==> src/rtl/fractal_pixel_scheduler.sv <==
// Raster-order pixel dispatcher/retirer for NUM_ENGINES round-robin iteration engines.
// Optional frame cycle counter enabled by defining SCHED_PERF_CNT_EN.
module fractal_pixel_scheduler #(
    parameter int NUM_ENGINES = 4,
    parameter int X_SIZE      = 640,
    parameter int Y_SIZE      = 480,
    parameter int ITER_W      = 8
) (
    input  logic                          aclk,
    input  logic                          areset,
    input  logic                          frame_start,
    input  logic                          mode_in,
    input  logic                          abort,
    output logic                          busy,
    output logic [NUM_ENGINES-1:0]        eng_start,
    output logic [15:0]                   eng_x,
    output logic [15:0]                   eng_y,
    output logic                          eng_mode,
    input  logic [NUM_ENGINES-1:0]        eng_idle,
    input  logic [NUM_ENGINES-1:0]        eng_done,
    input  logic [NUM_ENGINES*ITER_W-1:0] eng_iter,
    output logic [NUM_ENGINES-1:0]        eng_ack,
    output logic                          out_valid,
    input  logic                          out_ready,
    output logic [ITER_W-1:0]             out_iter,
    output logic                          out_sof,
    output logic                          out_eol,
    output logic                          out_eof,
    output logic [31:0]                   frame_cycles
);
    localparam int PTR_W = (NUM_ENGINES > 1) ? $clog2(NUM_ENGINES) : 1;
    localparam int OUT_W = $clog2(NUM_ENGINES) + 1;
    localparam logic [15:0]      X_LAST   = 16'(X_SIZE - 1);
    localparam logic [15:0]      Y_LAST   = 16'(Y_SIZE - 1);
    localparam logic [PTR_W-1:0] PTR_LAST = PTR_W'(NUM_ENGINES - 1);
    localparam logic [OUT_W-1:0] OUT_MAX  = OUT_W'(NUM_ENGINES);

    typedef enum logic [1:0] {ST_IDLE, ST_RUN, ST_FLUSH} state_t;

    state_t           state_q, state_d;
    logic [15:0]      dx_q, dx_d, dy_q, dy_d, rx_q, rx_d, ry_q, ry_d;
    logic [PTR_W-1:0] d_ptr_q, d_ptr_d, r_ptr_q, r_ptr_d;
    logic [OUT_W-1:0] outst_q, outst_d;
    logic             d_done_q, d_done_d, mode_q, mode_d;
    logic             dispatch, retire, flush_ack, last_pix, run_ok;
    logic [ITER_W-1:0] cur_iter;

    function automatic logic [PTR_W-1:0] next_ptr(input logic [PTR_W-1:0] p);
        return (p == PTR_LAST) ? '0 : p + 1'b1;
    endfunction

    always_comb begin
        cur_iter  = eng_iter[r_ptr_q*ITER_W +: ITER_W];
        // abort wins over both dispatch and retirement in its first cycle
        run_ok    = (state_q == ST_RUN) && !abort;
        dispatch  = run_ok && !d_done_q && (outst_q < OUT_MAX) && eng_idle[d_ptr_q];
        out_valid = run_ok && eng_done[r_ptr_q];
        retire    = out_valid && out_ready;
        flush_ack = (state_q == ST_FLUSH) && (outst_q != '0) && eng_done[r_ptr_q];
        last_pix  = (rx_q == X_LAST) && (ry_q == Y_LAST);
        eng_start = dispatch ? (NUM_ENGINES'(1) << d_ptr_q) : '0;
        eng_ack   = (retire || flush_ack) ? (NUM_ENGINES'(1) << r_ptr_q) : '0;
        out_iter  = out_valid ? cur_iter : '0;
        out_sof   = out_valid && (rx_q == 16'd0) && (ry_q == 16'd0);
        out_eol   = out_valid && (rx_q == X_LAST);
        out_eof   = out_valid && last_pix;
        busy      = (state_q != ST_IDLE);
        eng_x     = dx_q;
        eng_y     = dy_q;
        eng_mode  = mode_q;

        state_d  = state_q;
        dx_d     = dx_q;
        dy_d     = dy_q;
        rx_d     = rx_q;
        ry_d     = ry_q;
        d_ptr_d  = d_ptr_q;
        r_ptr_d  = r_ptr_q;
        outst_d  = outst_q;
        d_done_d = d_done_q;
        mode_d   = mode_q;

        case (state_q)
            ST_IDLE: begin
                if (frame_start) begin
                    state_d  = ST_RUN;
                    mode_d   = mode_in;
                    dx_d     = '0;
                    dy_d     = '0;
                    rx_d     = '0;
                    ry_d     = '0;
                    d_ptr_d  = '0;
                    r_ptr_d  = '0;
                    outst_d  = '0;
                    d_done_d = 1'b0;
                end
            end
            ST_RUN: begin
                if (dispatch) begin
                    d_ptr_d = next_ptr(d_ptr_q);
                    if (dx_q == X_LAST) begin
                        dx_d = '0;
                        dy_d = dy_q + 16'd1;
                        if (dy_q == Y_LAST) d_done_d = 1'b1;
                    end else begin
                        dx_d = dx_q + 16'd1;
                    end
                end
                if (retire) begin
                    r_ptr_d = next_ptr(r_ptr_q);
                    if (rx_q == X_LAST) begin
                        rx_d = '0;
                        ry_d = ry_q + 16'd1;
                    end else begin
                        rx_d = rx_q + 16'd1;
                    end
                end
                if (dispatch && !retire)      outst_d = outst_q + 1'b1;
                else if (!dispatch && retire) outst_d = outst_q - 1'b1;
                if (abort)                    state_d = ST_FLUSH;
                else if (retire && last_pix)  state_d = ST_IDLE;
            end
            ST_FLUSH: begin
                if (flush_ack) begin
                    r_ptr_d = next_ptr(r_ptr_q);
                    outst_d = outst_q - 1'b1;
                end
                if (outst_q == '0) state_d = ST_IDLE;
            end
            default: state_d = ST_IDLE;
        endcase
    end

    always_ff @(posedge aclk or posedge areset) begin
        if (areset) begin
            state_q  <= ST_IDLE;
            dx_q     <= '0;
            dy_q     <= '0;
            rx_q     <= '0;
            ry_q     <= '0;
            d_ptr_q  <= '0;
            r_ptr_q  <= '0;
            outst_q  <= '0;
            d_done_q <= 1'b0;
            mode_q   <= 1'b0;
        end else begin
            state_q  <= state_d;
            dx_q     <= dx_d;
            dy_q     <= dy_d;
            rx_q     <= rx_d;
            ry_q     <= ry_d;
            d_ptr_q  <= d_ptr_d;
            r_ptr_q  <= r_ptr_d;
            outst_q  <= outst_d;
            d_done_q <= d_done_d;
            mode_q   <= mode_d;
        end
    end

`ifdef SCHED_PERF_CNT_EN
    logic [31:0] cyc_q, cyc_d, fc_q, fc_d;

    function automatic logic [31:0] sat_inc(input logic [31:0] v);
        return (v == 32'hFFFF_FFFF) ? v : v + 32'd1;
    endfunction

    // the final RUN cycle is included in the published count
    always_comb begin
        cyc_d = cyc_q;
        fc_d  = fc_q;
        if ((state_q == ST_IDLE) && frame_start) cyc_d = '0;
        else if (state_q == ST_RUN)              cyc_d = sat_inc(cyc_q);
        if ((state_q == ST_RUN) && !abort && retire && last_pix) fc_d = sat_inc(cyc_q);
    end

    always_ff @(posedge aclk or posedge areset) begin
        if (areset) begin
            cyc_q <= '0;
            fc_q  <= '0;
        end else begin
            cyc_q <= cyc_d;
            fc_q  <= fc_d;
        end
    end

    assign frame_cycles = fc_q;
`else
    assign frame_cycles = '0;
`endif
endmodule
==> config.mk <==
export PLATFORM = ihp-sg13g2
export DESIGN_NAME = fractal_pixel_scheduler
export DESIGN_NICKNAME = d
export VERILOG_FILES = /design/src/rtl/fractal_pixel_scheduler.sv
export SDC_FILE = /design/constraint.sdc
export NUM_CORES = 1
export LEC_CHECK = 0
export BUFFER_PORTS_ARGS = -buffer_cell sg13g2_buf_2
export CAP_MARGIN = 40
export CELL_PAD_IN_SITES_DETAIL_PLACEMENT = 1
export CELL_PAD_IN_SITES_GLOBAL_PLACEMENT = 2
export CORE_MARGIN = 30
export CORE_UTILIZATION = 34
export DETAILED_ROUTE_END_ITERATION = 16
export GPL_TIMING_DRIVEN = 0
export PLACE_DENSITY = 0.85
export SETUP_SLACK_MARGIN = 0.4
export SLEW_MARGIN = 20
export SYNTH_ARGS = -nofsm -noshare
export SYNTH_HDL_FRONTEND = slang
export SYNTH_SLANG_ARGS = --single-unit
==> constraint.sdc <==
create_clock -name aclk -period 2.1 [get_ports aclk]
set_input_delay 0.315 -clock aclk [delete_from_list [all_inputs] [get_ports aclk]]
set_output_delay 0.315 -clock aclk [all_outputs]
set_load 0.02 [all_outputs]
==> ihp-sg13g2_excerpts/config.mk <==
# Some lines of ihp-sg13g2/config.mk
# A value set with ?= is a default, which the design's own settings replace.
export DONT_USE_CELLS += \
sg13g2_lgcp_1 \
sg13g2_sighold \
sg13g2_slgcp_1 \
sg13g2_dfrbp_2
export IO_PLACER_V ?= Metal2
export IO_PLACER_H ?= Metal3
export MIN_ROUTING_LAYER    ?= Metal2
export MAX_ROUTING_LAYER    ?= Metal5
==> ihp-sg13g2_excerpts/tech.lef <==
# Some lines of ihp-sg13g2/lef/sg13g2_tech.lef
LAYER Metal1
  TYPE ROUTING ;
  DIRECTION HORIZONTAL ;
  PITCH 0.42 ;
  WIDTH 0.16 ;
END Metal1
LAYER Metal2
  TYPE ROUTING ;
  DIRECTION VERTICAL ;
  PITCH 0.48 ;
  WIDTH 0.20 ;
END Metal2
LAYER Metal3
  TYPE ROUTING ;
  DIRECTION HORIZONTAL ;
  PITCH 0.42 ;
  WIDTH 0.20 ;
END Metal3
LAYER Metal4
  TYPE ROUTING ;
  DIRECTION VERTICAL ;
  PITCH 0.48 ;
  WIDTH 0.20 ;
END Metal4
LAYER Metal5
  TYPE ROUTING ;
  DIRECTION HORIZONTAL ;
  PITCH 0.42 ;
  WIDTH 0.20 ;
END Metal5
# Some lines of ihp-sg13g2/lef/sg13g2_stdcell.lef
SITE CoreSite
  CLASS CORE ;
  SIZE 0.48 BY 3.78 ;
END CoreSite
==> ihp-sg13g2_excerpts/setRC.tcl <==
# Some lines of ihp-sg13g2/setRC.tcl
# Resistance in kohm and capacitance in pF, per um of wire. Final timing uses extracted values instead.
set_layer_rc -layer Metal2 -resistance 2.53519E-03 -capacitance 1.69121E-04
set_layer_rc -layer Metal3 -resistance 1.54329E-03 -capacitance 1.82832E-04
set_layer_rc -layer Metal4 -resistance 6.31424E-04 -capacitance 1.66454E-04
set_layer_rc -layer Metal5 -resistance 6.84051E-04 -capacitance 8.57431E-05
set_wire_rc -signal -resistance 2.07259E-03 -capacitance 1.73072E-04
set_wire_rc -clock -resistance 2.48603E-03 -capacitance 1.44812E-04
==> ihp-sg13g2_excerpts/cells.lib <==
/* Excerpt of the cell library that the flow read, with its values unchanged. It holds, for a
   selection of cell families, the type with the most instances after synthesis of the first run. It
   also covers part of the worst setup path after layout of the first run. Delay tables are given
   for some arcs of that path, cut to the rows and columns near its slews and loads. Where several
   tables fit an arc's edges, the slowest sets its delay; tables that set no delay on this path are
   left out. Everything else is left out. */
/* ihp-sg13g2/lib/sg13g2_stdcell_typ_1p20V_25C.lib */
library (sg13g2_stdcell_typ_1p20V_25C) {
  delay_model : table_lookup;
  capacitive_load_unit (1,pf);
  leakage_power_unit : "1pW";
  time_unit : "1ns";
  voltage_unit : "1V";
  nom_temperature : 25;
  nom_voltage : 1.2;
  operating_conditions (sg13g2_stdcell_typ_1p20V_25C) {
    process : 1;
    temperature : 25;
    voltage : 1.2;
  }
  lu_table_template (TIMING_DELAY_7x7ds1) {
    variable_1 : input_net_transition;
    variable_2 : total_output_net_capacitance;
  }
  cell (sg13g2_buf_1) {
    area : 7.2576;
    cell_leakage_power : 110.317;
    pin (X) {
      direction : "output";
      function : "A";
      max_capacitance : 0.3;
    }
    pin (A) {
      direction : "input";
      capacitance : 0.00226339;
    }
  }
  cell (sg13g2_buf_16) {
    area : 45.36;
    pin (X) {
      direction : "output";
      function : "A";
      max_capacitance : 4.8;
      timing () {
        related_pin : "A";
        timing_sense : positive_unate;
        timing_type : combinational;
        cell_fall (TIMING_DELAY_7x7ds1) {
          index_1 ("0.0186, 0.0966");
          index_2 ("0.001, 0.3744, 0.624");
          values ( \
            "0.0631229, 0.12956, 0.165312", \
            "0.100157, 0.167888, 0.203552" \
          );
        }
      }
    }
    pin (A) {
      direction : "input";
      capacitance : 0.0170499;
    }
  }
  cell (sg13g2_buf_8) {
    area : 23.5872;
    pin (X) {
      direction : "output";
      function : "A";
      max_capacitance : 2.4;
      timing () {
        related_pin : "A";
        timing_sense : positive_unate;
        timing_type : combinational;
        cell_fall (TIMING_DELAY_7x7ds1) {
          index_1 ("0.0186, 0.0966");
          index_2 ("0.001, 0.1872");
          values ( \
            "0.0630408, 0.128584", \
            "0.100198, 0.166951" \
          );
        }
      }
    }
    pin (A) {
      direction : "input";
      capacitance : 0.00856578;
    }
  }
  cell (sg13g2_dfrbpq_1) {
    area : 48.9888;
    cell_leakage_power : 510.516;
    pin (Q) {
      direction : "output";
      function : "IQ";
      max_capacitance : 0.3;
      timing () {
        related_pin : "CLK";
        timing_sense : non_unate;
        timing_type : rising_edge;
        cell_fall (TIMING_DELAY_7x7ds1) {
          index_1 ("0.0186, 0.0966");
          index_2 ("0.001, 0.0234, 0.039");
          values ( \
            "0.154285, 0.209118, 0.243731", \
            "0.191894, 0.246853, 0.281603" \
          );
        }
      }
    }
    pin (CLK) {
      direction : "input";
      capacitance : 0.00276968;
    }
    pin (D) {
      direction : "input";
      capacitance : 0.00141962;
    }
    pin (RESET_B) {
      direction : "input";
      capacitance : 0.00508666;
    }
    ff (IQ,IQN) {
      clear : "RESET_B'";
      clocked_on : "CLK";
      next_state : "D";
    }
  }
  cell (sg13g2_inv_8) {
    area : 18.144;
    pin (Y) {
      direction : "output";
      function : "!(A)";
      max_capacitance : 2.4;
      timing () {
        related_pin : "A";
        timing_sense : negative_unate;
        timing_type : combinational;
        cell_rise (TIMING_DELAY_7x7ds1) {
          index_1 ("0.0186, 0.0966");
          index_2 ("0.001, 0.1872, 0.312");
          values ( \
            "0.0163317, 0.0846279, 0.12808", \
            "0.0300496, 0.127015, 0.172225" \
          );
        }
      }
    }
    pin (A) {
      direction : "input";
      capacitance : 0.0224507;
    }
  }
  cell (sg13g2_mux4_1) {
    area : 38.1024;
    pin (X) {
      direction : "output";
      function : "(A0*(!S0*!S1))+(A1*(S0*!S1))+(A2*(!S0*S1))+(A3*(S0*S1))";
      max_capacitance : 0.3;
      timing () {
        related_pin : "S0";
        timing_sense : negative_unate;
        timing_type : combinational;
        when : "(A2 * !A3 * S1)";
        cell_rise (TIMING_DELAY_7x7ds1) {
          index_1 ("0.0186, 0.0966");
          index_2 ("0.001, 0.0234, 0.039");
          values ( \
            "0.175779, 0.256402, 0.301511", \
            "0.21308, 0.294029, 0.338883" \
          );
        }
      }
    }
    pin (A0) {
      direction : "input";
      capacitance : 0.0027824;
    }
    pin (A1) {
      direction : "input";
      capacitance : 0.00275974;
    }
    pin (A2) {
      direction : "input";
      capacitance : 0.00278105;
    }
    pin (A3) {
      direction : "input";
      capacitance : 0.00284281;
    }
    pin (S0) {
      direction : "input";
      capacitance : 0.00824878;
    }
    pin (S1) {
      direction : "input";
      capacitance : 0.00501805;
    }
  }
  cell (sg13g2_nand2_2) {
    area : 10.8864;
    pin (Y) {
      direction : "output";
      function : "!(A*B)";
      max_capacitance : 0.6;
      timing () {
        related_pin : "B";
        timing_sense : negative_unate;
        timing_type : combinational;
        cell_fall (TIMING_DELAY_7x7ds1) {
          index_1 ("0.0186, 0.0966");
          index_2 ("0.001, 0.0468");
          values ( \
            "0.0335398, 0.133185", \
            "0.0573555, 0.170153" \
          );
        }
      }
    }
    pin (A) {
      direction : "input";
      capacitance : 0.00559162;
    }
    pin (B) {
      direction : "input";
      capacitance : 0.00571313;
    }
  }
  cell (sg13g2_nand4_1) {
    area : 10.8864;
    cell_leakage_power : 91.5718;
    pin (Y) {
      direction : "output";
      function : "!(A*B*C*D)";
      max_capacitance : 0.3;
    }
    pin (A) {
      direction : "input";
      capacitance : 0.00287103;
    }
    pin (B) {
      direction : "input";
      capacitance : 0.00301034;
    }
    pin (C) {
      direction : "input";
      capacitance : 0.00302907;
    }
    pin (D) {
      direction : "input";
      capacitance : 0.00299934;
    }
  }
  cell (sg13g2_nor2_1) {
    area : 7.2576;
    cell_leakage_power : 82.9235;
    pin (Y) {
      direction : "output";
      function : "!(A+B)";
      max_capacitance : 0.3;
    }
    pin (A) {
      direction : "input";
      capacitance : 0.00304068;
    }
    pin (B) {
      direction : "input";
      capacitance : 0.00291906;
    }
  }
  cell (sg13g2_nor4_2) {
    area : 21.7728;
    pin (Y) {
      direction : "output";
      function : "!(A+B+C+D)";
      max_capacitance : 0.6;
      timing () {
        related_pin : "D";
        timing_sense : negative_unate;
        timing_type : combinational;
        cell_rise (TIMING_DELAY_7x7ds1) {
          index_1 ("0.0186, 0.0966");
          index_2 ("0.001, 0.0468");
          values ( \
            "0.0622659, 0.339914", \
            "0.0865372, 0.365531" \
          );
        }
      }
    }
    pin (A) {
      direction : "input";
      capacitance : 0.00575888;
    }
    pin (B) {
      direction : "input";
      capacitance : 0.00571716;
    }
    pin (C) {
      direction : "input";
      capacitance : 0.00567206;
    }
    pin (D) {
      direction : "input";
      capacitance : 0.00553397;
    }
  }
  cell (sg13g2_xor2_1) {
    area : 14.5152;
    cell_leakage_power : 184.817;
    pin (X) {
      direction : "output";
      function : "(A^B)";
      max_capacitance : 0.3;
    }
    pin (A) {
      direction : "input";
      capacitance : 0.00574527;
    }
    pin (B) {
      direction : "input";
      capacitance : 0.00513561;
    }
  }
}
# ---- Word level (Yosys, flattened, before mapping)
# Index checks and enable logic that the tools add are counted.
dict set report totals {
  ff_bits 75
  input_bits 46
  out_inout_bits 86
  elab_cells 123
}
dict set report op_classes {
  add_sub_neg 8
  n_lt_le_gt_ge 3
  eq_ne 18
  n_shift 3
  muxes 43
  reduce_logical 38
}
# operator count
set ops {}
lappend ops {{two-way mux 16 bit} 9}
lappend ops {{case mux 16 bit (2 select lines)} 4}
lappend ops {{adder 16 x 1 -> 16 bit (second input constant)} 4}
lappend ops {{== test 16 x 10 -> 1 bit (second input constant)} 2}
lappend ops {{== test 16 x 9 -> 1 bit (second input constant)} 2}
lappend ops {{logical NOT 16 bit} 2}
lappend ops {{indexed part select 32 x 6 -> 8 bit} 1}
lappend ops {{two-way mux 2 bit} 10}
lappend ops {{logical AND 1 bit} 16}
lappend ops {{AND reduction 4 bit} 4}
lappend ops {{two-way mux 3 bit} 4}
lappend ops {{case mux 2 bit (3 select lines)} 2}
lappend ops {{case mux 3 bit (3 select lines)} 1}
lappend ops {{AND reduction 3 bit} 3}
lappend ops {{two-way mux 4 bit} 2}
lappend ops {{two-way mux 8 bit} 1}
lappend ops {{inequality test 2 x 1 -> 1 bit (second input constant)} 4}
lappend ops {{inequality test 2 bit (second input constant)} 4}
lappend ops {{<< shifter 1 x 2 -> 4 bit (first input constant)} 2}
lappend ops {{== test 2 bit (second input constant)} 3}
lappend ops {{< comparator 2 x 3 -> 1 bit (second input constant)} 2}
lappend ops {{two-way mux 1 bit} 6}
lappend ops {{nonzero test 3 bit} 2}
lappend ops {{AND reduction 5 bit} 1}
lappend ops {{other kinds (16)} 22}

# ---- Depth between registers and ports, before layout
# Gate-level depths: netlist of the first run.
dict set report logic_depth {
  depth_word 10
  mapped_depth 10
  mapped_depth_nobuf 7
}

# ---- Least setup slack after synthesis of the first run
# Ideal clock, no wire load.
dict set report synth_timing {
  path_kind {input port to output port}
  start {input port eng_done[2]}
  end {output port out_eof}
  arrival_time_ns 1.291
  required_time_ns 1.785
  path_slack_ns 0.494
  cell_stages 7
  n_path_buf 2
  path_cell_list {mux4_1 > buf_2 > nand2_1 > buf_1 > inv_1 > nand3_1 > nor4_1}
}
dict set report synth_between {
  elab_chain_len 4
}
# item line_no
set synth_rtl {}
lappend synth_rtl {{start, declared} 20} ;# input logic [NUM_ENGINES-1:0] eng_done,
lappend synth_rtl {{binary-select mux 1 bit (select 2 bit)} 57} ;# out_valid = run_ok && eng_done[r_ptr_q];
lappend synth_rtl {{two-way mux 1 bit (implied by the code)} 57}
lappend synth_rtl {{logical AND 1 bit} 57}
lappend synth_rtl {{via out_valid} 23} ;# output logic out_valid,
lappend synth_rtl {{logical AND 1 bit} 66} ;# out_eof = out_valid && last_pix;
lappend synth_rtl {{end, declared} 28} ;# output logic out_eof,
# The timed path passes the listed nets, and every way through them passes these cells. The select of a mux whose other input is x is not followed.

# ---- Worst setup path after layout of the first run
dict set report layout_timing {
  start {register r_ptr_q[0]}
  end {output port out_eof}
}
dict set report layout_between {
  elab_chain_len 4
}
# item line_no
set layout_rtl {}
lappend layout_rtl {{start, declared} 42} ;# logic [PTR_W-1:0] d_ptr_q, d_ptr_d, r_ptr_q, r_ptr_d;
lappend layout_rtl {{start signal, assigned} 153} ;# r_ptr_q <= r_ptr_d;
lappend layout_rtl {{binary-select mux 1 bit (select 2 bit)} 57}
lappend layout_rtl {{two-way mux 1 bit (implied by the code)} 57}
lappend layout_rtl {{logical AND 1 bit} 57}
lappend layout_rtl {{logical AND 1 bit} 66}
# No other way between the ends. The select of a mux whose other input is x is not followed.

# ---- Use of the excerpt's cells after synthesis of the first run
# cell_type count area_um2
set synth_cell_usage {}
lappend synth_cell_usage {dfrbpq_1 75 3674.2}
lappend synth_cell_usage {nor2_1 68 493.5}
lappend synth_cell_usage {buf_1 57 413.7}
lappend synth_cell_usage {nand4_1 37 402.8}
lappend synth_cell_usage {xor2_1 31 450.0}
lappend synth_cell_usage {mux4_1 10 381.0}
lappend synth_cell_usage {buf_8 1 23.6}
lappend synth_cell_usage {nand2_2 1 10.9}
lappend synth_cell_usage {{other types (25)} 247 2445.8}
lappend synth_cell_usage {total 527 8295.4}

# ---- Worst setup path after layout of the first run, arc by arc
# Loads are pin plus wire capacitance. Wire resistance can move a delay away from a plain table lookup.
dict set report layout_path_start {
  path_kind {flip-flop to output port}
  launch_clk_at_ns 0.3031
}
# cell_type arc edge_in_out input_wire_delay_ns input_slew_ns fanout output_load_pF arc_delay_ns
set layout_path_arcs {}
lappend layout_path_arcs {dfrbpq_1 CLK->Q rise->fall 0.0000 0.0279 1 0.0030 0.1638}
lappend layout_path_arcs {buf_2 A->X fall->fall 0.0000 0.0199 2 0.0104 0.0743}
lappend layout_path_arcs {mux4_1 S0->X fall->rise 0.0001 0.0284 1 0.0048 0.1940}
lappend layout_path_arcs {buf_2 A->X rise->rise 0.0001 0.0409 2 0.0142 0.0869}
lappend layout_path_arcs {buf_8 A->X rise->rise 0.0002 0.0399 2 0.0139 0.0713}
lappend layout_path_arcs {nand2_2 B->Y rise->fall 0.0002 0.0214 1 0.0094 0.0528}
lappend layout_path_arcs {buf_8 A->X fall->fall 0.0001 0.0484 2 0.0217 0.0845}
lappend layout_path_arcs {buf_16 A->X fall->fall 0.0004 0.0243 2 0.0283 0.0707}
lappend layout_path_arcs {inv_8 A->Y fall->rise 0.0002 0.0213 2 0.0128 0.0212}
lappend layout_path_arcs {nand3_1 A->Y rise->fall 0.0001 0.0147 1 0.0044 0.0631}
lappend layout_path_arcs {buf_4 A->X fall->fall 0.0000 0.0797 2 0.0183 0.1038}
lappend layout_path_arcs {nor4_2 D->Y fall->rise 0.0003 0.0300 1 0.0037 0.0824}
lappend layout_path_arcs {buf_2 A->X rise->rise 0.0000 0.1225 1 0.0247 0.1384}
dict set report layout_path_end {
  arrival_time_ns 1.5125
  required_time_ns 1.7850
  path_slack_ns 0.2725
}

==> results.cfg, run 1 <==
[floorplanning]
io_pins = 132
floorplan.initialDensity = 0.344
die_area_um2 = 46700
die_width_um = 216
coreArea_um2 = 24100
row_count = 41
nWellTaps = 0
die_h_um = 216

[routing]
drt-pass1-iter-count = 4
via_count = 4427
drc = 0
drt_iter0_markers = 159
detail-route-antenna-nets = 0
avgRoutedWirePerCell_um = 31.7
vias_per_cell = 5.91
wirelength_mm = 23.7

[timing]
rsz0062_at_grt = yes
fin_crit_sh = 0.870
setup_violations = 0
fin_skew_ns = 0.0187
max_slew.worst_pin.slew_ns = 0.437
fmaxAchievable_mhz = 547
relSlewSlack = 0.826
final-max-slew-violation-count = 0
hold_viol = 0
drv_fanout = 1
period_needed_ns = 1.83
worst_hold_slack_ns = 0.217
timing.final.ws_setup_ns = 0.273

[cells_and_area]
antenna_cells = 0
final_util = 0.460
drive_above_1_share = 0.244
fin_nets = 792
syn_to_final_growth_pct = 33.8

[status]
violations = max-fanout violations
status = complete, but fails checks

[clocking]
hold_buffers = 0
cts_tree = built
cts_sinks = 75
cts-root-buf = buf_8
cts_max_level = 4
clk_latency_ns = 0.30
cts_made_buffers = 17
clock_path_buffers = 2
cts.reportedPaths.clkPinSlew_ns = 0.03

[synthesis]
synthTopCellsByCount = 75 x dfrbpq_1, 68 x nor2_1, 57 x buf_1
synth.most_common_cell = dfrbpq_1
ys_types = 33
syn-cell-area_um2 = 8300
ys.flop_type = dfrbpq_1
yosysSeqAreaShare = 0.443
synth-seq-cells = 75
yosys.area.top_type_share = 0.443
synth_cells = 527
ys_top_cells_by_area = dfrbpq_1 44%, nor2_1 5.9%, xor2_1 5.4%
synth.avg_cell_area_um2 = 15.7
ys.warnings.count = 1
synth_top_area_cell = dfrbpq_1

[grt]
grt_pass1_wl_mm = 35.3
antenna_found_initial = 0
grt_pass1_vias = 4704
gr-usage-all-layers = 0.0657
grt-ovfl-total = 0
grt_max_degree = 17

[setup_path]
cp-start-kind = flop
critPathArrivalTime_ns = 1.51
r2r-end = eng_y[8]$_DFFE_PP0P_
critPathMaxFanout = 2
rr_startpoint = eng_x[5]$_DFFE_PP0P_
reg2reg_slack_ns = 0.39
ff2ff_path_depth = 10
path_class = reg2out
worst_setup_path_end_kind = primary output
required_ns = 1.78

[pwr]
total_power_mw = 5.14
peakVddDrop_uv = 8900
p_comb_frac = 0.271
p_switching_mw = 1.28
seqPwrFrac = 0.409
netSwitchingFraction = 0.250
powerDensity_nw_per_um2 = 463
p_int_mw = 3.85
power.leakage_nw = 813
clkPwrFrac = 0.319

[worst_hold_path]
hp-class = in2reg
hold_depth = 2
min_from = mode_in
min_to = eng_mode$_DFFE_PP0P_

[flow_run]
max-cap-violations = 0

[placement]
pre_cts_ws_ns = -0.0287
dp_hpwl_mm = 18.5
place_congestion = 0.618
io_buffers = 99
## worst max-delay path by stage
| stage | from | end | slack [ns] | cells after the start |
|---|---|---|---|---|
| 2_1_floorplan | eng_done[2] | out_eof | 0.49 | 7 |
| 3_3_place_gp | eng_x[11]$_DFFE_PP0P_ | eng_y[8]$_DFFE_PP0P_ | 0.33 | 8 |
| 3_5_place_dp | eng_x[11]$_DFFE_PP0P_ | eng_y[8]$_DFFE_PP0P_ | -0.03 | 10 |
| 4_1_cts | r_ptr_q[0]$_DFFE_PP0P_ | out_eof | 0.22 | 12 |
| 5_1_grt | r_ptr_q[0]$_DFFE_PP0P_ | out_eof | 0.14 | 12 |
| 6_report | r_ptr_q[0]$_DFFE_PP0P_ | out_eof | 0.27 | 12 |
## cell usage in the layout, fill, tap and decap left out, types with 3 or more instances in the layout
cell type,n
buf_8,11
buf_1,97
nand2b_1,7
o21ai_1,31
and4_1,5
xnor2_1,13
buf_16,18
or3_1,13
a21oi_1,12
mux2_1,5
a21o_1,5
mux4_1,10
nand3_1,28
and3_1,7
nand4_1,37
dfrbpq_1,68
tielo,32
dfrbpq_2,7
nor3_1,7
inv_1,20
nor4_1,13
nor2_1,66
nor2b_1,10
xor2_1,31
a21oi_2,5
nand2_1,25
buf_4,11
nand2_2,3
and2_1,18
buf_2,118
## power groups by stage
stage	Clock [mW]	Combinational [mW]	Sequential (mW)
floorplan	0	0.758	2.12
global placement	0	1.06	2.12
detailed placement	0	1.16	2.12
CTS	1.65	1.26	2.10
global route	1.72	1.52	2.11
finish	1.64	1.39	2.10
## through the flow
stage | TNS (ns) | std cells | cell area [um^2]
2_1_floorplan | 0 | 558 | 8520
3_3_place_gp | 0 | 657 | 9420
3_5_place_dp | -0.0740 | 692 | 9670
4_1_cts | 0 | 732 | 10700
5_1_grt | 0 | 749 | 11100
6_report | 0 | 749 | 11100
## flip-flops by register name (all words and copies together), names as in the netlist
signal	count
eng_x	16
eng_y	16
rx_q	16
ry_q	16
outst_q	3
d_ptr_q	2
r_ptr_q	2
state_q	2
d_done_q	1
eng_mode	1
## critical path, cell delays in order, from the launching register on
cell and delay (ns):
dfrbpq_1 0.16, buf_2 0.07, mux4_1 0.19, buf_2 0.09
buf_8 0.07, nand2_2 0.05, buf_8 0.08, buf_16 0.07
inv_8 0.02, nand3_1 0.06, buf_4 0.10, nor4_2 0.08
buf_2 0.14
## layout make-up
cell class                 instances  area, um^2
clock buffer                      17         749
inverter                          17         107
timing repair buffer             169        1660
multi-input combinational        365        4030
tie                               32         232
fill                            1682       13000
clock inverter                     5        27.2
sequential                        75        3690
buffer                            69         601
## layer usage
layer   vias up  routed length [um]  GRT usage
Metal1     2284                   -          -
Metal2     2083               13200      0.164
Metal5        -                  27          0
Metal4        2                 295   0.000642
Metal3       58               10200      0.105
## logic make-up (layout without fill, tap and decap cells)
group	Yosys count	after routing	synth area share
muxes	15	15	0.0569
buffers and inverters	86	277	0.0772
xor gates and xnor gates	44	44	0.0770
DFF	75	75	0.443
and+or+nand+nor	251	251	0.279
AOI/OAI and AO/OA	55	55	0.0663
other	1	32	0.000875
## what timing repair did
| item | CTS | global route |
|---|---|---|
| resized for setup | 41 | 32 |
| endpoints found under the setup margin | 49 | 63 |
| pin swaps | 10 | 11 |
| setup buffers | 18 | 17 |
Power figures use the tool's default switching activity.
==> run 2: changes to the inputs <==
- CORE_ASPECT_RATIO: unset -> 0.9
==> run 2 against run 1 <==
Effect of this change: largest cell class unchanged; worst hold slack worse by 0.0069 ns; via count is 3.5% higher; critical path type is now reg2reg; clock power hardly changed; register-to-register slack worse by 0.20 ns; cell area is 4.7% higher; wire length is 2.2% higher; global-route usage hardly changed; worst setup slack worse by 0.087 ns; sequential power hardly changed; critical path depth is 7 higher; the flow still finishes with violations (max-fanout violations); non-clock buffer count is 28 higher.
==> results.cfg, run 2 (same netlist as run 1, synthesis figures left out) <==
[floorplanning]
nWellTaps = 0
die_width_um = 225
io_pins = 132
die_h_um = 208
die_area_um2 = 46800
row_count = 39
coreArea_um2 = 24200
floorplan.initialDensity = 0.343

[cells_and_area]
final_cell_mix = 123 x buf_2, 112 x buf_1, 68 x dfrbpq_1
num-fill-cells = 1670
fin_area_um2 = 11600
drive_above_1_share = 0.273
multi_input_area_um2 = 4110
antenna_cells = 0
layout_commonest_cell = buf_2
fin_cells = 777
syn_to_final_growth_pct = 40.0
regArea_um2 = 3690
fin_nets = 820

[pwr]
powerDensity_nw_per_um2 = 463
peakVddDrop_uv = 6290
clkPwrFrac = 0.306
power.leakage_nw = 792
p_int_mw = 4.03
p_switching_mw = 1.34
netSwitchingFraction = 0.250
p_comb_frac = 0.301
seqPwrFrac = 0.392

[timing]
hold_viol = 0
fin_crit_sh = 0.912
period_needed_ns = 1.91
max_slew.worst_pin.slew_ns = 0.460
fin_skew_ns = 0.00996
relSlewSlack = 0.816
rsz0062_at_grt = yes
final-max-slew-violation-count = 0
fmaxAchievable_mhz = 522
drv_fanout = 1
setup_violations = 0

[grt]
gr-usage-all-layers = 0.0654
grt_pass1_wl_mm = 34.6
antenna_found_initial = 0
grt_pass1_vias = 4703
grt_max_degree = 17
grt-ovfl-total = 0

[setup_path]
reg2reg_slack_ns = 0.19
critPathArrivalTime_ns = 2.09
critPathMaxFanout = 4
required_ns = 2.28
ff2ff_path_depth = 19
r2r-end = eng_y[0]$_DFFE_PP0P_
startpoint = eng_x[12]$_DFFE_PP0P_
cp-start-kind = flop
cp-endpoint = eng_y[0]$_DFFE_PP0P_
worst_setup_path_end_kind = flop
rr_startpoint = eng_x[12]$_DFFE_PP0P_
path_class = reg2reg

[placement]
place_congestion = 0.601
dpl_cell_area_um2 = 9670
placed_cells = 692
io_buffers = 99
dp_hpwl_mm = 18.3

[routing]
drt-pass1-iter-count = 4
wirelength_mm = 24.2
detail-route-antenna-nets = 0
drt_iter0_markers = 226
vias_per_cell = 5.90
via_count = 4582
avgRoutedWirePerCell_um = 31.2
drc = 0

[clocking]
cts.reportedPaths.clkPinSlew_ns = 0.03
cts-root-buf = buf_8
cts_tree = built
cts_max_level = 4
clock_path_buffers = 2
clk_latency_ns = 0.30
cts_sinks = 75
cts_made_buffers = 17

[worst_hold_path]
hp-class = in2reg
hold_depth = 2

[flow_run]
max-cap-violations = 0

[status]
status = complete, but fails checks
violations = max-fanout violations
run 2: worst max-delay path, cell delays in order, from the launching register on:
cell and delay (ns):
dfrbpq_2 0.20, nor4_2 0.17, nand4_1 0.16, buf_2 0.12
buf_1 0.07, buf_1 0.07, buf_1 0.07, buf_1 0.06
buf_1 0.06, buf_2 0.07, buf_1 0.07, buf_1 0.07
buf_1 0.07, buf_1 0.06, buf_1 0.06, buf_1 0.07
buf_2 0.08, nor3_2 0.09, or2_1 0.10, and2_1 0.08
run 2: power by group through the flow:
| stage | Sequential (mW) | Combinational, mW | Clock [mW] |
|---|---|---|---|
| after CTS | 2.10 | 1.34 | 1.66 |
| after global placement | 2.12 | 1.06 | 0 |
| after global routing | 2.11 | 1.74 | 1.72 |
| after floorplan | 2.12 | 0.758 | 0 |
| after detailed placement | 2.12 | 1.16 | 0 |
| final | 2.11 | 1.62 | 1.65 |
run 2: layer usage:
metal / wire, um / vias to the layer above / track usage
Metal2: 13400 / 2164 / 0.164
Metal3: 10400 / 79 / 0.105
Metal5: 0 / - / 0
Metal1: - / 2339 / -
Metal4: 412 / 0 / 0.000379
run 2: layout make-up:
cell class | count | area share
multi-input cells | 365 | 0.354
flip-flops and latches | 75 | 0.317
repair buffers | 197 | 0.176
clock buffers | 17 | 0.0645
plain buffers | 69 | 0.0575
tie cells | 32 | 0.0200
inverters | 17 | 0.00859
clock inverters | 5 | 0.00234
run 2: metrics by stage:
| step | TNS [ns] | total power, mW | hold WS [ns] | setup WS (ns) | utilization |
|---|---|---|---|---|---|
| 2_1_floorplan | 0 | 2.88 | 0.263 | 0.494 | - |
| 3_3_place_gp | 0 | 3.18 | 0.302 | 0.344 | 0.389 |
| 3_5_place_dp | -0.0434 | 3.28 | 0.307 | -0.0204 | 0.400 |
| 4_1_cts | 0 | 5.11 | 0.191 | 0.201 | 0.452 |
| 5_1_grt | 0 | 5.58 | 0.183 | 0.0330 | 0.480 |
| 6_report | 0 | 5.38 | 0.210 | 0.186 | 0.480 |
run 2: how the worst min path moves through the flow:
stage / end / from
2_1_floorplan: d_done_q$_DFFE_PP0P_ / d_done_q$_DFFE_PP0P_
3_3_place_gp: d_done_q$_DFFE_PP0P_ / d_done_q$_DFFE_PP0P_
3_5_place_dp: d_done_q$_DFFE_PP0P_ / d_done_q$_DFFE_PP0P_
4_1_cts: eng_mode$_DFFE_PP0P_ / mode_in
5_1_grt: eng_mode$_DFFE_PP0P_ / mode_in
6_report: eng_mode$_DFFE_PP0P_ / mode_in
run 2: what timing repair did:
| item | in CTS | in global routing |
|---|---|---|
| endpoints found under the setup margin | 45 | 68 |
| setup buffers | 35 | 28 |
| hold buffers | 0 | 0 |
| pin swaps | 10 | 35 |
| gates resized for setup | 46 | 68 |
==> run 3: changes to the inputs <==
- RECOVER_POWER: unset -> 50
==> run 3 against run 2 <==
Effect of this change: first-iteration DRC count rose by 0.44%; utilization fell by 0.28 points; total power fell by 0.10%; maximum frequency fell by 0.40%; the flow still finishes with violations (max-fanout violations); via count fell by 0.28%; register-to-register slack barely moved; cell count did not move; clock power barely moved; sequential share of layout area rose by 0.19 points; non-clock buffer count did not move; highest routed layer unchanged; combinational power barely moved; sequential power barely moved; largest power group unchanged.
==> results.cfg, run 3 (same netlist as run 1, synthesis figures left out) <==
[status]
status = complete, but fails checks
violations = max-fanout violations

[worst_hold_path]
min_to = eng_mode$_DFFE_PP0P_
hp-class = in2reg
hold_depth = 2
min_from = mode_in

[routing]
drt_iter0_markers = 227
drt-pass1-iter-count = 4
detail-route-antenna-nets = 0
wirelength_mm = 24.2
via_count = 4569
vias_per_cell = 5.88
avgRoutedWirePerCell_um = 31.2
drc = 0

[placement]
io_buffers = 99
dp_hpwl_mm = 18.3
place_congestion = 0.601
pre_cts_ws_ns = -0.0204

[clocking]
cts_max_level = 4
clk_latency_ns = 0.30
cts.reportedPaths.clkPinSlew_ns = 0.03
cts-root-buf = buf_8
clock_path_buffers = 2
cts_made_buffers = 17
hold_buffers = 0
cts_sinks = 75
cts_tree = built

[grt]
grt_max_degree = 17
grt_pass1_vias = 4703
grtUsagemetal4 = 0.000379
grtUsagemetal3 = 0.105
grt-ovfl-total = 0
gr-usage-all-layers = 0.0654
antenna_found_initial = 0
use_metal2 = 0.164
grt_pass1_wl_mm = 34.6
grt_busiest_layer = Metal2

[timing]
setup_violations = 0
max_slew.worst_pin.slew_ns = 0.466
fmaxAchievable_mhz = 520
drv_fanout = 1
final-max-slew-violation-count = 0
timing.final.ws_setup_ns = 0.178
relSlewSlack = 0.814
fin_skew_ns = 0.00967
period_needed_ns = 1.92
rsz0062_at_grt = yes
fin_crit_sh = 0.915
worst_hold_slack_ns = 0.210
hold_viol = 0

[floorplanning]
die_h_um = 208
die_width_um = 225
nWellTaps = 0
io_pins = 132
coreArea_um2 = 24200
floorplan.initialDensity = 0.343
die_area_um2 = 46800
row_count = 39

[cells_and_area]
num-fill-cells = 1690
final_cell_mix = 145 x buf_1, 90 x buf_2, 68 x dfrbpq_1
antenna_cells = 0
final_util = 0.477
syn_to_final_growth_pct = 39.2
drive_above_1_share = 0.228
fin_nets = 820
layout_commonest_cell = buf_1

[setup_path]
ff2ff_path_depth = 19
critPathMaxFanout = 4
cp-start-kind = flop
reg2reg_slack_ns = 0.18
worst_setup_path_end_kind = flop
rr_startpoint = eng_x[12]$_DFFE_PP0P_
path_class = reg2reg
required_ns = 2.28
critPathArrivalTime_ns = 2.10
r2r-end = eng_y[0]$_DFFE_PP0P_

[pwr]
power.leakage_nw = 791
powerDensity_nw_per_um2 = 465
peakVddDrop_uv = 6270

[flow_run]
max-cap-violations = 0
## run 3: cell count changes in the layout (fill, tap and decap cells not counted)
cell	previous run	this run
inv_2	1	0
buf_1	112	145
inv_1	20	21
nor3_2	4	3
nor3_1	5	6
buf_2	123	90
## run 3: metal layers
metal,routed length [um],vias to the layer above
Metal2,13300,2150
Metal3,10500,81
Metal5,0,-
Metal4,454,0
Metal1,-,2338
## run 3: power breakdown
group | total, mW | internal [mW] | switching [mW]
registers | 2.11 | 2.07 | 0.0355
clock network | 1.65 | 1.15 | 0.504
logic | 1.61 | 0.808 | 0.805
total | 5.37 | 4.03 | 1.34
## run 3: final cells by class
| class | count | area (um^2) | area share |
|---|---|---|---|
| multi-input combinational | 365 | 4100 | 0.355 |
| clock buffer | 17 | 749 | 0.0649 |
| clock inverter | 5 | 27.2 | 0.00236 |
| timing repair buffer | 197 | 1980 | 0.172 |
| sequential | 75 | 3690 | 0.319 |
| buffer | 69 | 668 | 0.0578 |
| tie | 32 | 232 | 0.0201 |
| inverter | 17 | 98.0 | 0.00848 |
## run 3: critical path, cell delays in order, from the launching register on
cell      delay [ns]
dfrbpq_2        0.20
nor4_2          0.18
nand4_1         0.16
buf_2           0.12
buf_1           0.07
buf_1           0.07
buf_1           0.07
buf_1           0.06
buf_1           0.07
buf_2           0.07
buf_1           0.07
buf_1           0.07
buf_1           0.07
buf_1           0.06
buf_1           0.06
buf_1           0.07
buf_2           0.08
nor3_2          0.08
or2_1           0.10
and2_1          0.08
## run 3: worst max path at each step
stage	start	endpoint	cells after the start
floorplan	eng_done[2]	out_eof	7
global placement	state_q[1]$_DFFE_PP0P_	out_eof	10
detailed placement	eng_x[11]$_DFFE_PP0P_	eng_y[8]$_DFFE_PP0P_	10
CTS	r_ptr_q[0]$_DFFE_PP0P_	out_sof	12
global route	eng_x[12]$_DFFE_PP0P_	eng_y[0]$_DFFE_PP0P_	19
finish	eng_x[12]$_DFFE_PP0P_	eng_y[0]$_DFFE_PP0P_	19
## run 3: timing repair
action | in CTS | in global routing
setup buffers | 35 | 28
gates resized for setup | 46 | 68
setup endpoints to repair | 45 | 68
pin swaps | 10 | 35
## run 3: through the flow
step | total power [mW] | TNS [ns] | instances | cell area, um^2
2_1_floorplan | 2.88 | 0 | 558 | 8520
6_report | 5.37 | 0 | 777 | 11500
4_1_cts | 5.11 | 0 | 749 | 10900
3_3_place_gp | 3.18 | 0 | 657 | 9420
3_5_place_dp | 3.28 | -0.0434 | 692 | 9670
5_1_grt | 5.57 | 0 | 777 | 11500
